File: config.mk
export PLATFORM = ihp-sg13g2
export DESIGN_NAME = flit_packet_assembler
export DESIGN_NICKNAME = d
export VERILOG_FILES = /design/src/rtl/flit_packet_assembler.sv
export SDC_FILE = /design/constraint.sdc
export NUM_CORES = 1
export LEC_CHECK = 0
export ABC_AREA = 1
export ABC_CLOCK_PERIOD_IN_PS = 1300
export BUFFER_PORTS_ARGS = -buffer_cell sg13g2_buf_4
export CAP_MARGIN = 15
export CORE_MARGIN = 30
export CORE_UTILIZATION = 40
export CTS_CLUSTER_SIZE = 5
export DETAILED_ROUTE_END_ITERATION = 16
export SLEW_MARGIN = 15
export SYNTH_ARGS = -nofsm -noshare
export SYNTH_HDL_FRONTEND = slang
export SYNTH_SLANG_ARGS = --single-unit
File: constraint.sdc
create_clock -name clk -period 1.3 [get_ports clk]
set_clock_uncertainty 0.05 [all_clocks]
set_input_delay 0.065 -clock clk [delete_from_list [all_inputs] [get_ports clk]]
set_output_delay 0.065 -clock clk [all_outputs]
set_load 0.02 [all_outputs]
File: src/rtl/flit_packet_assembler.sv
// Receive-side flit assembler: collects HEAD..TAIL flits into a flat packet buffer,
// presents the packet downstream and reports malformed traffic as one-cycle error pulses.
module flit_packet_assembler #(
  parameter int FLIT_W         = 32,
  parameter int MAX_FLITS      = 8,
  parameter int TIMEOUT_CYCLES = 64
) (
  input  logic                        clk,
  input  logic                        rst_n,
  input  logic [FLIT_W-1:0]           in_flit,
  input  logic [1:0]                  in_type,
  input  logic                        in_valid,
  output logic                        in_ready,
  output logic [FLIT_W*MAX_FLITS-1:0] out_data,
  output logic [$clog2(MAX_FLITS+1)-1:0] out_len,
  output logic                        out_valid,
  input  logic                        out_ready,
  output logic                        err_valid,
  output logic [1:0]                  err_code
);
  localparam int CW = $clog2(MAX_FLITS+1);
  localparam int TW = $clog2(TIMEOUT_CYCLES+1);

  localparam logic [1:0] T_NOPE = 2'b00;
  localparam logic [1:0] T_HEAD = 2'b01;
  localparam logic [1:0] T_BODY = 2'b10;
  localparam logic [1:0] T_TAIL = 2'b11;

  localparam logic [1:0] E_NONE   = 2'b00;
  localparam logic [1:0] E_ORPHAN = 2'b01;
  localparam logic [1:0] E_ABORT  = 2'b10;
  localparam logic [1:0] E_OVF    = 2'b11;

  typedef enum logic [1:0] {S_IDLE, S_COLLECT, S_DROP, S_HOLD} state_t;

  state_t                          r_state, w_state_nxt;
  logic [CW-1:0]                   r_count, w_count_nxt;
  logic [TW-1:0]                   r_idle,  w_idle_nxt;
  logic [MAX_FLITS-1:0][FLIT_W-1:0] r_buf,  w_buf_nxt;
  logic [1:0]                      r_err,   w_err_nxt;
  logic                            w_acc;

  assign w_acc = in_valid & (r_state != S_HOLD);

  always_ff @(posedge clk or negedge rst_n) begin
    if (!rst_n) begin
      r_state <= S_IDLE;
      r_count <= '0;
      r_idle  <= '0;
      r_buf   <= '0;
      r_err   <= E_NONE;
    end else begin
      r_state <= w_state_nxt;
      r_count <= w_count_nxt;
      r_idle  <= w_idle_nxt;
      r_buf   <= w_buf_nxt;
      r_err   <= w_err_nxt;
    end
  end

  always_comb begin
    w_state_nxt = r_state;
    w_count_nxt = r_count;
    w_idle_nxt  = r_idle;
    w_buf_nxt   = r_buf;
    w_err_nxt   = E_NONE;
    unique case (r_state)
      S_IDLE, S_DROP: begin
        if (w_acc) begin
          if (in_type == T_HEAD) begin
            w_buf_nxt    = '0;
            w_buf_nxt[0] = in_flit;
            w_count_nxt  = CW'(1);
            w_idle_nxt   = '0;
            w_state_nxt  = S_COLLECT;
          end else if (r_state == S_IDLE && in_type != T_NOPE) begin
            w_err_nxt = E_ORPHAN;
          end else if (r_state == S_DROP && in_type == T_TAIL) begin
            w_state_nxt = S_IDLE;
          end
        end
      end
      S_COLLECT: begin
        if (w_acc && in_type != T_NOPE) begin
          w_idle_nxt = '0;
          if (in_type == T_HEAD) begin
            w_err_nxt    = E_ABORT;
            w_buf_nxt    = '0;
            w_buf_nxt[0] = in_flit;
            w_count_nxt  = CW'(1);
          end else if (in_type == T_BODY && r_count == CW'(MAX_FLITS-1)) begin
            // last slot is reserved for the TAIL, so a BODY here can never complete
            w_err_nxt   = E_OVF;
            w_buf_nxt   = '0;
            w_count_nxt = '0;
            w_state_nxt = S_DROP;
          end else begin
            for (int i = 0; i < MAX_FLITS; i++)
              if (CW'(i) == r_count) w_buf_nxt[i] = in_flit;
            w_count_nxt = r_count + CW'(1);
            if (in_type == T_TAIL) w_state_nxt = S_HOLD;
          end
        end else if (r_idle == TW'(TIMEOUT_CYCLES-1)) begin
          w_err_nxt   = E_OVF;
          w_buf_nxt   = '0;
          w_count_nxt = '0;
          w_idle_nxt  = '0;
          w_state_nxt = S_IDLE;
        end else begin
          w_idle_nxt = r_idle + TW'(1);
        end
      end
      S_HOLD: begin
        if (out_ready) begin
          w_buf_nxt   = '0;
          w_count_nxt = '0;
          w_state_nxt = S_IDLE;
        end
      end
      default: w_state_nxt = S_IDLE;
    endcase
  end

  assign in_ready  = (r_state != S_HOLD);
  assign out_valid = (r_state == S_HOLD);
  assign out_len   = out_valid ? r_count : '0;
  assign out_data  = r_buf;
  assign err_code  = r_err;
  assign err_valid = |r_err;
endmodule

After elaboration in Yosys (flattened, before gate mapping)
Index checks and enable logic that the tools add are counted.
{"block": "totals", "ff_bits": 271, "in_bits": 38, "out_inout_bits": 265, "wordCells": 117}
{"block": "classes", "eq_ne": 32, "muxes": 49, "reduce_logical": 21, "n_addsub": 2, "n_bitwise": 1}
{"operator": "$mux W256", "count": 7}
{"operator": "$pmux W256 S3", "count": 1}
{"operator": "$mux W32", "count": 8}
{"operator": "$ne A5 B5 Y1 const B", "count": 8}
{"operator": "$reduce_and A5 Y1", "count": 8}
{"operator": "$mux W4", "count": 8}
{"operator": "$mux W2", "count": 14}
{"operator": "$mux W7", "count": 4}
{"operator": "$eq A3 B4 Y1 const A", "count": 4}
{"operator": "$pmux W7 S2", "count": 1}
{"operator": "$ne A3 B3 Y1 const B", "count": 4}
{"operator": "$pmux W4 S3", "count": 1}
{"operator": "$eq A2 B2 Y1 const B", "count": 4}
{"operator": "$eq A2 B4 Y1 const A", "count": 2}
{"operator": "$add A7 B1 Y7 const B", "count": 1}
{"operator": "$eq A7 B6 Y1 const B", "count": 1}
{"operator": "$reduce_and A7 Y1", "count": 1}
{"operator": "$ne A2 B2 Y1 const B", "count": 3}
{"operator": "$pmux W2 S3", "count": 1}
{"operator": "$add A4 B1 Y4 const B", "count": 1}
{"operator": "$eq A1 B4 Y1 const A", "count": 1}
{"operator": "$eq A2 B1 Y1 const B", "count": 2}
{"operator": "$eq A4 B3 Y1 const B", "count": 1}
{"operator": "$logic_and A1 B1 Y1", "count": 4}
{"operator": "11 further kinds", "count": 15}

Depth between registers and ports, before layout
Gate-level depths: netlist of run 1.
{"block": "depth", "depth_word": 7, "ltp_mapped": 12, "mapped_depth_nobuf": 10}

Least setup slack after synthesis of run 1
OpenSTA, ideal clock, no wires.
{"block": "synth_path", "path_type": "register -> register", "from": "reg r_state[0]", "to": "reg r_buf, in the netlist out_data[128]", "synth_period_minus_slack_ns": 1.291, "setup_ns": 0.119, "path_stages_with_launch": 13, "required_time_ns": 1.131, "arrival_time_ns": 1.121, "n_path_buf": 5, "path_slack_ns": 0.009, "path_cell_list": "dfrbpq_1 buf_8 nand2_2 inv_2 a22oi_1 buf_2 inv_1 a21oi_2 buf_8 buf_8 buf_2 nand4_1 nand2_2"}
{"block": "synth_between", "elab_chain_len": 5, "word_cells_on_any_way": 16, "cone_classes": "eq/ne: 9; mux: 2; bitwise: 1; reduce/logical: 4"}
{"element": "start: declaration", "line_no": "36", "text": "state_t r_state, w_state_nxt;"}
{"element": "start signal: assignment", "line_no": "53", "text": "r_state <= w_state_nxt;"}
{"element": "$ne A2 B2 Y1 (*)"}
{"element": "via in_ready", "line_no": "13", "text": "output logic in_ready,"}
{"element": "$and A1 B1 Y1 (*)", "line_no": "43", "text": "assign w_acc = in_valid & (r_state != S_HOLD);"}
{"element": "$logic_and A1 B1 Y1", "line_no": "84", "text": "if (w_acc && in_type != T_NOPE) begin"}
{"element": "$ne A5 B5 Y1 (no source line), or another cell as far along"}
{"element": "$reduce_and A5 Y1 (no source line) or $pmux W256 S3 (tied branches)"}
{"element": "end signal: assignment", "line_no": "56", "text": "r_buf <= w_buf_nxt;"}
{"element": "end: declaration", "line_no": "39", "text": "logic [MAX_FLITS-1:0][FLIT_W-1:0] r_buf, w_buf_nxt;"}
The timed path passes the listed nets; every way through them passes the cells marked *.
A chain may end at the register's enable or synchronous reset.

Final worst setup path of run 1
{"block": "layout_path", "from": "reg r_idle[0]", "to": "reg r_buf, in the netlist out_data[86]"}
{"block": "layout_between", "elab_chain_len": 3}
{"element": "start: declaration", "line_no": "38", "text": "logic [TW-1:0] r_idle, w_idle_nxt;"}
{"element": "start signal: assignment", "line_no": "55", "text": "r_idle <= w_idle_nxt;"}
{"element": "$eq A7 B6 Y1", "line_no": "103", "text": "end else if (r_idle == TW'(TIMEOUT_CYCLES-1)) begin"}
{"element": "$ne A3 B3 Y1 (no source line)"}
{"element": "$reduce_and A5 Y1 (no source line)"}
No other way between the ends.

==> results of run 1 <==
==> timing repair <==
action	CTS	global route
gates resized for setup	148	84
hold buffers	34	0
gates cloned	0	0
setup buffers	36	12
pin swaps	66	35
endpoints found under the hold margin	38	0
endpoints found under the setup margin	254	266
==> kinds of logic after synthesis <==
| kind of cell | Yosys count | share of synthesized area, % |
|---|---|---|
| XOR/XNOR | 1 | 0.05624 |
| AO/OA/AOI/OAI | 23 | 0.8434 |
| flip-flops | 271 | 51.44 |
| buffers and inverters | 193 | 10.61 |
| AND/OR/NAND/NOR | 914 | 37.05 |
==> area by class of cell <==
| type | instances | area [sq um] |
|---|---|---|
| fillers | 3142 | 26090 |
| flip-flops and latches | 271 | 13280 |
| repair buffers | 736 | 11960 |
| multi-input cells | 938 | 9916 |
| clock buffers | 66 | 2776 |
| inverters | 28 | 168.7 |
| clock inverters | 1 | 5.443 |
==> through the flow <==
| step | hold slack (ns) | cell area [sq um] | setup TNS [ns] | util (%) | power (mW) |
|---|---|---|---|---|---|
| 5_1_grt | 0.01878 | 38100 | -46.54 | 59.36 | 39.34 |
| 3_5_place_dp | 0.2162 | 32310 | -22.97 | 50.33 | 25.48 |
| 4_1_cts | 0.01532 | 37260 | -16.48 | 58.06 | 37.15 |
| 2_1_floorplan | 0.1120 | 25810 | 0 | - | 20.82 |
| 6_report | 0.03079 | 38100 | -29.34 | 59.36 | 38.06 |
| 3_3_place_gp | 0.2190 | 32300 | -15.22 | 50.32 | 25.29 |
==> registers in the layout, indices dropped and copies added, names as in the netlist <==
name,cells
r_state,2
out_data,256
err_code,2
r_count,4
r_idle,7
==> layer usage <==
metal	track usage (%)	up-vias
Metal5	0	-
Metal4	0.4972	2
Metal2	22.62	5903
Metal3	15.65	349
Metal1	-	6223
==> power by group through the flow <==
stage	clock network (mW)	registers [mW]	logic, mW
2_1_floorplan	0	15.3	5.55
3_3_place_gp	0	14.7	10.6
3_5_place_dp	0	14.7	10.8
4_1_cts	9.81	14.6	12.7
5_1_grt	10.1	14.7	14.5
6_report	9.76	14.6	13.7
==> cells in the mapped netlist <==
library cell  number  area share [%]
nor3_2             2            0.13
nor3_1             1           0.035
inv_1             24            0.51
buf_1             50             1.4
inv_2              3           0.084
nand3_1           14            0.49
and2_1            65             2.3
dfrbpq_1         271              51
xnor2_1            1           0.056
nand4_1          265              11
inv_4              1           0.042
nor2_2             5            0.21
buf_4             20             1.1
nand2_2          490              21
buf_16            24             4.2
a22oi_1            2           0.084
nand2b_1           3            0.11
o21ai_1           10            0.35
a21oi_1           10            0.35
or2_1              1           0.035
a21oi_2            1           0.056
buf_8             13             1.2
nor2_1            16            0.45
buf_2             58             2.0
nand2_1           52             1.5
==> worst max-delay path: stages (launching register included) <==
cell      delay [ns]
dfrbpq_1        0.19
nand2_2         0.07
nor3_2          0.11
nand4_1         0.11
buf_2           0.12
nand2_2         0.09
buf_2           0.10
nand4_1         0.11
buf_2           0.14
buf_16          0.11
buf_16          0.09
nand2_2         0.03
nand2_2         0.04
==> worst paths after layout <==
kind                            startpoint            end  slack [ns]  cells after the start
worst max register to register   r_idle[0]   out_data[86]       -0.16                     12
worst max-delay path             r_idle[0]   out_data[86]       -0.16                     12
min in group asynchronous            rst_n  out_data[247]        0.26                      2
worst min-delay path            in_type[0]     r_state[0]        0.03                      5
max in group asynchronous            rst_n   out_data[99]        0.40                      5
worst min register to register   r_idle[6]      r_idle[6]        0.23                      2
==> results.md, run 1 <==
- Status: finished with violations
- Failing checks: setup timing
- Register bit total from synthesis: 271
- Length of routed Metal3 wiring: 33.41 mm
- Syn Area/Cell: 18.41 sq um
- Overflow after GRT: 0
- Via density: 6.116
- Via Count: 12480
- Synth cell types: 25
- Max_cap viols: 0
- Die Span X: 314.0 microns
- Worst EP arrival: 1.63 ns
- Maximum number of pins on one net before global-route repair: 9
- Net Sw Frac: 26.78%
- Type of origin of the critical path: register
- Logic pwr share: 36.0%
- Endpoint type of the worst setup path: register
- Vias in the first global route: 12860
- Initial core utilization: 40.21%
- Clock Latency Late Sink: 0.34 ns
- N_diodes: 0
- Int Power: 27.87 mW
- H-tree depth: 3
- Root Buffer: buf_8
- Peak VDD IR: 24.94 mV
- Top sig layer: Metal5
- Starting DRC count in detailed routing: 727
- Post-place setup slack: -0.2729 ns
- Synth warn: 1
- Area of the mapped netlist: 0.02581 sq mm
- Max Slew Vio Count: 0
- Die height: 314.0 microns
- First drt pass iteration count: 5
- Final #Nets: 2077
- Fmax: 683.3 MHz
- PnR worst setup slack: -0.1636 ns
- Metal4 wire len: 2.731 mm
- Detailed Place HPWL: 57.74 mm
- Req. time, crit path: 1.47 ns
- Routability Congestion: 0.5605
- Commonest non-fill, non-tap cell in the layout: nand2_2
- Worst Hold Class: primary input to register
- CTS Sinks: 271
- Sequential power share: 38.3%
- Tapcell Cnt: 0
- Power per cell area: 999.0 mW/mm^2
- Final-report hold violation count: 0
- Syn Inst Count: 1402
- PortBufs: 302
- Final critical-path required period: 1.464 ns
- Setup Crit Path Kind: register to register
- Leak pwr: 2075 nW
- Clock network power share: 25.7%
- RSZ-0062 raised after global routing: yes
- Drt drc: 0
- Setup Viol. Count Final: 262
- WL/cell: 36.21 microns
- CTS max path bufs: 3
- Worst-path clk slew: 0.02 ns
- Max-fanout violation count: 0
- Crit path max fanout: 8
- Die area: 0.09860 sq mm
- Share of cells above drive strength 1: 57.06%
- Initial antenna violation count: 0
- Core Area: 0.06419 sq mm
- Total CTS buffers: 64
- Area grow syn2layout: 47.63%
- Total wire length: 73.86 mm
- Net Sw Power: 10.19 mW
- IO Count: 303
- Synthesized net count: 1440
- Most frequent cells in the layout: nand2_2, buf_4, dfrbpq_1
- TritonCTS clock tree: built
- Detail Route Antenna Nets: 0
- Tcrit/Tclk final: 112.6%
- Non-filler cells in the finished layout: 2040
- Max_slew headroom: 89.63%
- Metal2 wire length: 37.69 mm
- Slew @ Worst Pin: 0.2601 ns
- Cell Rows: 67
- Dpl cells: 1904
- GRT Total Usage: 9.512%
- First-pass GRT wire length: 104.7 mm
- Sequential share of the synthesized area: 51.44%
Power figures use the tool's default switching activity.
==> run 2, diff against run 1 <==
SKIP_LAST_GASP = 1   (was default)
TNS_END_PERCENT = 5   (was default)
==> run 2 against run 1 <==
The flow still finishes with violations (setup timing). Via count shrank 0.68%. Sequential share of layout area grew 1.9 points. Register-to-register slack is essentially flat. First-iteration DRC count grew 0.69%. Largest cell class unchanged. Largest power group unchanged.
==> results.md, run 2 (synthesized netlist as in run 1, its figures left out) <==
- Fmax: 682.1 MHz (was 683.3 MHz)
- Setup Viol. Count Final: 258 (was 262)
- Status: finished with violations (unchanged)
- RSZ-0062 raised after global routing: yes (unchanged)
- Setup Crit Path Kind: register to register (unchanged)
- Tapcell Cnt: 0 (unchanged)
- Final critical-path required period: 1.466 ns (was 1.464 ns)
- CTS max path bufs: 3 (unchanged)
- Worst Hold Class: primary input to register (unchanged)
- Detail Route Antenna Nets: 0 (unchanged)
- Max Slew Vio Count: 0 (unchanged)
- CTS Sinks: 271 (unchanged)
- Failing checks: setup timing (unchanged)
- Total CTS buffers: 64 (unchanged)
- Via density: 6.120 (was 6.116)
- N_diodes: 0 (unchanged)
- Leak pwr: 2133 nW (was 2075 nW)
- First-pass GRT wire length: 103.5 mm (was 104.7 mm)
- Max incr delay on CP: 0.21 ns (was 0.19 ns)
- CP Cell Sequence: nand2_2 -> nor3_2 -> nand4_1 -> buf_2 -> nand2_2 -> nand4_1 -> buf_4 -> buf_2 -> nand2_1 -> nand2_1 (was nand2_2 -> nor3_2 -> nand4_1 -> buf_2 -> nand2_2 -> buf_2 -> nand4_1 -> buf_2 -> buf_16 -> buf_16 -> nand2_2 -> nand2_2)
- IO Count: 303 (unchanged)
- Worst EP arrival: 1.63 ns (about the same)
- TritonCTS clock tree: built (unchanged)
- Initial core utilization: 40.21% (unchanged)
- Via Count: 12390 (was 12480)
- Final #Nets: 2062 (was 2077)
- Area grow syn2layout: 40.02% (was 47.63%)
- Dpl cells: 1904 (unchanged)
- Tcrit/Tclk final: 112.8% (was 112.6%)
- Req. time, crit path: 1.47 ns (about the same)
- Min Hold Slack: 0.05929 ns (was 0.03079 ns)
- Overflow after GRT: 0 (unchanged)
- Endpoint type of the worst setup path: register (unchanged)
- Slew @ Worst Pin: 0.2603 ns (was 0.2601 ns)
- Die height: 314.0 microns (unchanged)
- Commonest non-fill, non-tap cell in the layout: nand2_2 (unchanged)
- Core Area: 0.06419 sq mm (unchanged)
- Crit path from: r_idle[0] (unchanged)
- WL/cell: 36.05 microns (was 36.21 microns)
- Slowest CP cell: nand4_1 (was dfrbpq_1)
- Maximum number of pins on one net before global-route repair: 9 (unchanged)
- Die Span X: 314.0 microns (unchanged)
- Share of cells above drive strength 1: 54.17% (was 57.06%)
- Largest register FFs: 256 (unchanged)
- Max-fanout violation count: 0 (unchanged)
- Max_slew headroom: 89.62% (was 89.63%)
- Vias in the first global route: 12750 (was 12860)
- Min-delay src: in_type[1] (was in_type[0])
- First drt pass iteration count: 4 (was 5)
- Setup TNS: -23.17 ns (was -29.34 ns)
- Total wire length: 73.00 mm (was 73.86 mm)
- Routability Congestion: 0.5605 (unchanged)
- H-tree depth: 3 (unchanged)
- Clock Latency Late Sink: 0.34 ns (about the same)
- GRT Total Usage: 9.409% (was 9.512%)
- Power per cell area: 988.0 mW/mm^2 (was 999.0 mW/mm^2)
- Drt drc: 0 (unchanged)
- Worst-path clk slew: 0.02 ns (about the same)
- PnR worst setup slack: -0.1661 ns (was -0.1636 ns)
- Cell Rows: 67 (unchanged)
- Die area: 0.09860 sq mm (unchanged)
- Initial antenna violation count: 0 (unchanged)
- Peak VDD IR: 26.16 mV (was 24.94 mV)
- Non-filler cells in the finished layout: 2025 (was 2040)
- Crit Reg-Reg Startpoint: r_idle[0] (unchanged)
- Final-report hold violation count: 0 (unchanged)
- Root Buffer: buf_8 (unchanged)
- Detailed Place HPWL: 57.74 mm (unchanged)
- Crit path max fanout: 8 (unchanged)
- PortBufs: 302 (unchanged)
- Type of origin of the critical path: register (unchanged)
- Max_cap viols: 0 (unchanged)
- Starting DRC count in detailed routing: 732 (was 727)
- Most frequent cells in the layout: nand2_2, buf_4, dfrbpq_1 (unchanged)
-- run 2: power by group --
group,switching [mW],total [mW],internal (mW)
clock,3.00,9.76,6.76
combinational,5.90,11.4,5.46
sequential,0.883,14.6,13.7
-- run 2: critical path, delay by kind of cell, from the launching register on --
kind                   cells  cell delay [ns]
and+or+nand+nor            7             0.68
buffers and inverters      3             0.42
DFF                        1             0.19
-- run 2: metal layers --
metal   vias to the layer above  track usage (%)  wire (microns)  share of wire (%)
Metal4                        2           0.2724            2133                2.9
Metal1                     6187                -               -                  -
Metal5                        -                0               0                  0
Metal2                     5896            22.53           37450                 51
Metal3                      307            15.54           33410                 46
-- run 2: timing repair --
action / 4_1_cts / 5_1_grt
setup buffers: 15 / 12
hold endpoints to repair: 38 / 0
setup endpoints to repair: 254 / 266
pin swaps: 4 / 10
resized for setup: 20 / 32
hold buffers: 34 / 0
-- run 2: stage by stage --
stage / power, mW / util [%] / setup WS, ns / instance area, sq um
3_3_place_gp: 25.29 / 50.32 / -0.1325 / 32300
4_1_cts: 35.59 / 55.95 / -0.1293 / 35910
5_1_grt: 36.97 / 56.30 / -0.2277 / 36140
3_5_place_dp: 25.48 / 50.33 / -0.2729 / 32310
6_report: 35.70 / 56.30 / -0.1661 / 36140
2_1_floorplan: 20.82 / - / 0.009334 / 25810
-- run 2: cell type report --
cell class / count / area, sq um
Multi-Input combinational cell: 938 / 9820
Clock inverter: 1 / 5.443
Inverter: 28 / 165.1
Clock buffer: 66 / 2776
Timing Repair Buffer: 721 / 10090
Fill cell: 3316 / 28050
Sequential cell: 271 / 13280
-- run 2: path summary, 6_finish.rpt --
path / to / slack [ns] / cells after the start
worst min register to register: r_idle[6] / 0.22 / 2
worst max-delay path: out_data[1] / -0.17 / 10
worst max register to register: out_data[1] / -0.17 / 10
min in group asynchronous: out_data[247] / 0.27 / 2
worst min-delay path: err_code[0] / 0.06 / 6
max in group asynchronous: out_data[99] / 0.40 / 5
==> run 3, diff against run 2 <==
RECOVER_POWER = 50   (was default)
==> run 3 against run 2 <==
The flow still finishes with violations (setup timing). Via count hardly changed. Register-to-register slack hardly changed. Largest power group unchanged. Routed wire length hardly changed. Largest cell class unchanged. Sequential power hardly changed.
==> results.md, run 3 (synthesized netlist as in run 1, its figures left out) <==
- Status: finished with violations (unchanged)
- Failing checks: setup timing (unchanged)
- R2R cell count: 10 (unchanged)
- Min Hold Slack: 0.05838 ns (was 0.05929 ns)
- Hold Crit Depth: 5 (was 6)
- Final-report hold violation count: 0 (unchanged)
- Fmax: 682.5 MHz (was 682.1 MHz)
- Via Count: 12380 (was 12390)
- RSZ-0062 raised after global routing: yes (unchanged)
- TritonCTS clock tree: built (unchanged)
- Detail Route Antenna Nets: 0 (unchanged)
- PortBufs: 302 (unchanged)
- Worst EP arrival: 1.63 ns (about the same)
- Tapcell Cnt: 0 (unchanged)
- Final #Nets: 2062 (unchanged)
- Cell Rows: 67 (unchanged)
- Initial antenna violation count: 0 (unchanged)
- Setup Crit Path Kind: register to register (unchanged)
- Area of the multi-input gates: 0.009820 sq mm (unchanged)
- Area grow syn2layout: 36.11% (was 40.02%)
- Initial core utilization: 40.21% (unchanged)
- Reg2reg setup slack: -0.17 ns (about the same)
- Worst r2r dst: out_data[0] (was out_data[1])
- Dpl cells: 1904 (unchanged)
- Worst-path clk slew: 0.02 ns (about the same)
- Storage cell area: 0.01328 sq mm (unchanged)
- Largest register FFs: 256 (unchanged)
- Leak pwr: 2156 nW (was 2133 nW)
- Die height: 314.0 microns (unchanged)
- Die area: 0.09860 sq mm (unchanged)
- WL/cell: 36.08 microns (was 36.05 microns)
- Max_slew headroom: 89.68% (was 89.62%)
- Clock Latency Late Sink: 0.34 ns (about the same)
- Total wire length: 73.06 mm (was 73.00 mm)
- Slew @ Worst Pin: 0.2589 ns (was 0.2603 ns)
- Max_cap viols: 0 (unchanged)
- Most frequent cells in the layout: nand2_2, buf_1, dfrbpq_1 (was nand2_2, buf_4, dfrbpq_1)
- GRT Total Usage: 9.409% (unchanged)
- Req. time, crit path: 1.47 ns (about the same)
- Share of cells above drive strength 1: 47.16% (was 54.17%)
- Total CTS buffers: 64 (unchanged)
- Peak VDD IR: 26.02 mV (was 26.16 mV)
- Die Span X: 314.0 microns (unchanged)
- Maximum number of pins on one net before global-route repair: 9 (unchanged)
- Root Buffer: buf_8 (unchanged)
- Overflow after GRT: 0 (unchanged)
- CTS Sinks: 271 (unchanged)
- IO Count: 303 (unchanged)
- First-pass GRT wire length: 103.5 mm (unchanged)
- Max-fanout violation count: 0 (unchanged)
- Via density: 6.116 (was 6.120)
- Routability Congestion: 0.5605 (unchanged)
- Drt drc: 0 (unchanged)
- Tcrit/Tclk final: 112.7% (was 112.8%)
- Min-delay src: in_type[0] (was in_type[1])
- Crit path max fanout: 8 (unchanged)
- Power per cell area: 1002 mW/mm^2 (was 988.0 mW/mm^2)
- PnR worst setup slack: -0.1652 ns (was -0.1661 ns)
- H-tree depth: 3 (unchanged)
- Worst Hold Class: primary input to register (unchanged)
- Final critical-path required period: 1.465 ns (was 1.466 ns)
- Crit Reg-Reg Startpoint: r_idle[0] (unchanged)
- Setup Viol. Count Final: 258 (unchanged)
- Non-filler cells in the finished layout: 2025 (unchanged)
- Detailed Place HPWL: 57.74 mm (unchanged)
- Hold EP: r_state[1] (was err_code[0])
- Core Area: 0.06419 sq mm (unchanged)
- N_diodes: 0 (unchanged)
- CTS max path bufs: 3 (unchanged)
- First drt pass iteration count: 5 (was 4)
- Commonest non-fill, non-tap cell in the layout: nand2_2 (unchanged)
- Layout fillers: 3422 (was 3316)
- Vias in the first global route: 12750 (unchanged)
- Max Slew Vio Count: 0 (unchanged)
- Type of origin of the critical path: register (unchanged)
- Endpoint type of the worst setup path: register (unchanged)
- Starting DRC count in detailed routing: 666 (was 732)
run 3: cell types whose count changed in the layout (fill, tap and decap cells not counted):
cell	delta
buf_8	-3
buf_1	+142
buf_4	-130
buf_2	-9
run 3: worst max-delay path, cell delays in order, from the launching register on:
cell	delay, ns
dfrbpq_1	0.19
nand2_2	0.07
nor3_2	0.12
nand4_1	0.11
buf_2	0.12
nand2_2	0.09
nand4_1	0.22
buf_4	0.18
buf_2	0.12
nand2_1	0.04
nand2_1	0.05
run 3: timing repair:
action	in CTS	in global routing
pin swaps	4	10
endpoints found under the setup margin	254	266
endpoints found under the hold margin	38	0
hold buffers	34	0
resized for setup	20	32
setup buffers	15	12
run 3: report_power, final:
group / switching [mW] / internal (mW)
sequential: 0.843 / 13.7
clock: 3.00 / 6.76
combinational: 5.90 / 5.00
total: 9.74 / 25.5
run 3: area by class of cell:
type	instances	share of cell area, %
Sequential cell	271	37.80
Multi-Input combinational cell	938	27.95
Clock inverter	1	0.01550
Timing Repair Buffer	721	25.85
Clock buffer	66	7.903
Inverter	28	0.4700
run 3: worst max-delay path by stage:
stage / from / end / slack [ns] / cells after the start
after floorplan: r_state[0] / out_data[128] / 0.009 / 12
after global placement: r_idle[0] / out_data[153] / -0.13 / 10
after detailed placement: r_idle[0] / out_data[29] / -0.27 / 11
after CTS: r_idle[1] / out_data[239] / -0.13 / 10
after global routing: r_idle[1] / out_data[27] / -0.23 / 11
final: r_idle[0] / out_data[0] / -0.17 / 10
run 3: metal layers:
| layer | wire [microns] | GRT usage (%) | vias up | part of all wire, % |
|---|---|---|---|---|
| Metal2 | 37590 | 22.53 | 5883 | 51 |
| Metal5 | 43 | 0 | - | 0.059 |
| Metal3 | 33430 | 15.54 | 311 | 46 |
| Metal4 | 1995 | 0.2724 | 6 | 2.7 |
| Metal1 | - | - | 6184 | - |
run 3: stage by stage:
| stage | util (%) | power (mW) | cell area (sq um) | TNS (ns) | worst slack, ns |
|---|---|---|---|---|---|
| detailed placement | 50.33 | 25.48 | 32310 | -22.97 | -0.2729 |
| CTS | 55.95 | 35.59 | 35910 | -21.02 | -0.1293 |
| global placement | 50.32 | 25.29 | 32300 | -15.22 | -0.1325 |
| global route | 54.73 | 36.46 | 35130 | -41.06 | -0.2277 |
| floorplan | - | 20.82 | 25810 | 0 | 0.009334 |
| finish | 54.73 | 35.20 | 35130 | -22.56 | -0.1652 |
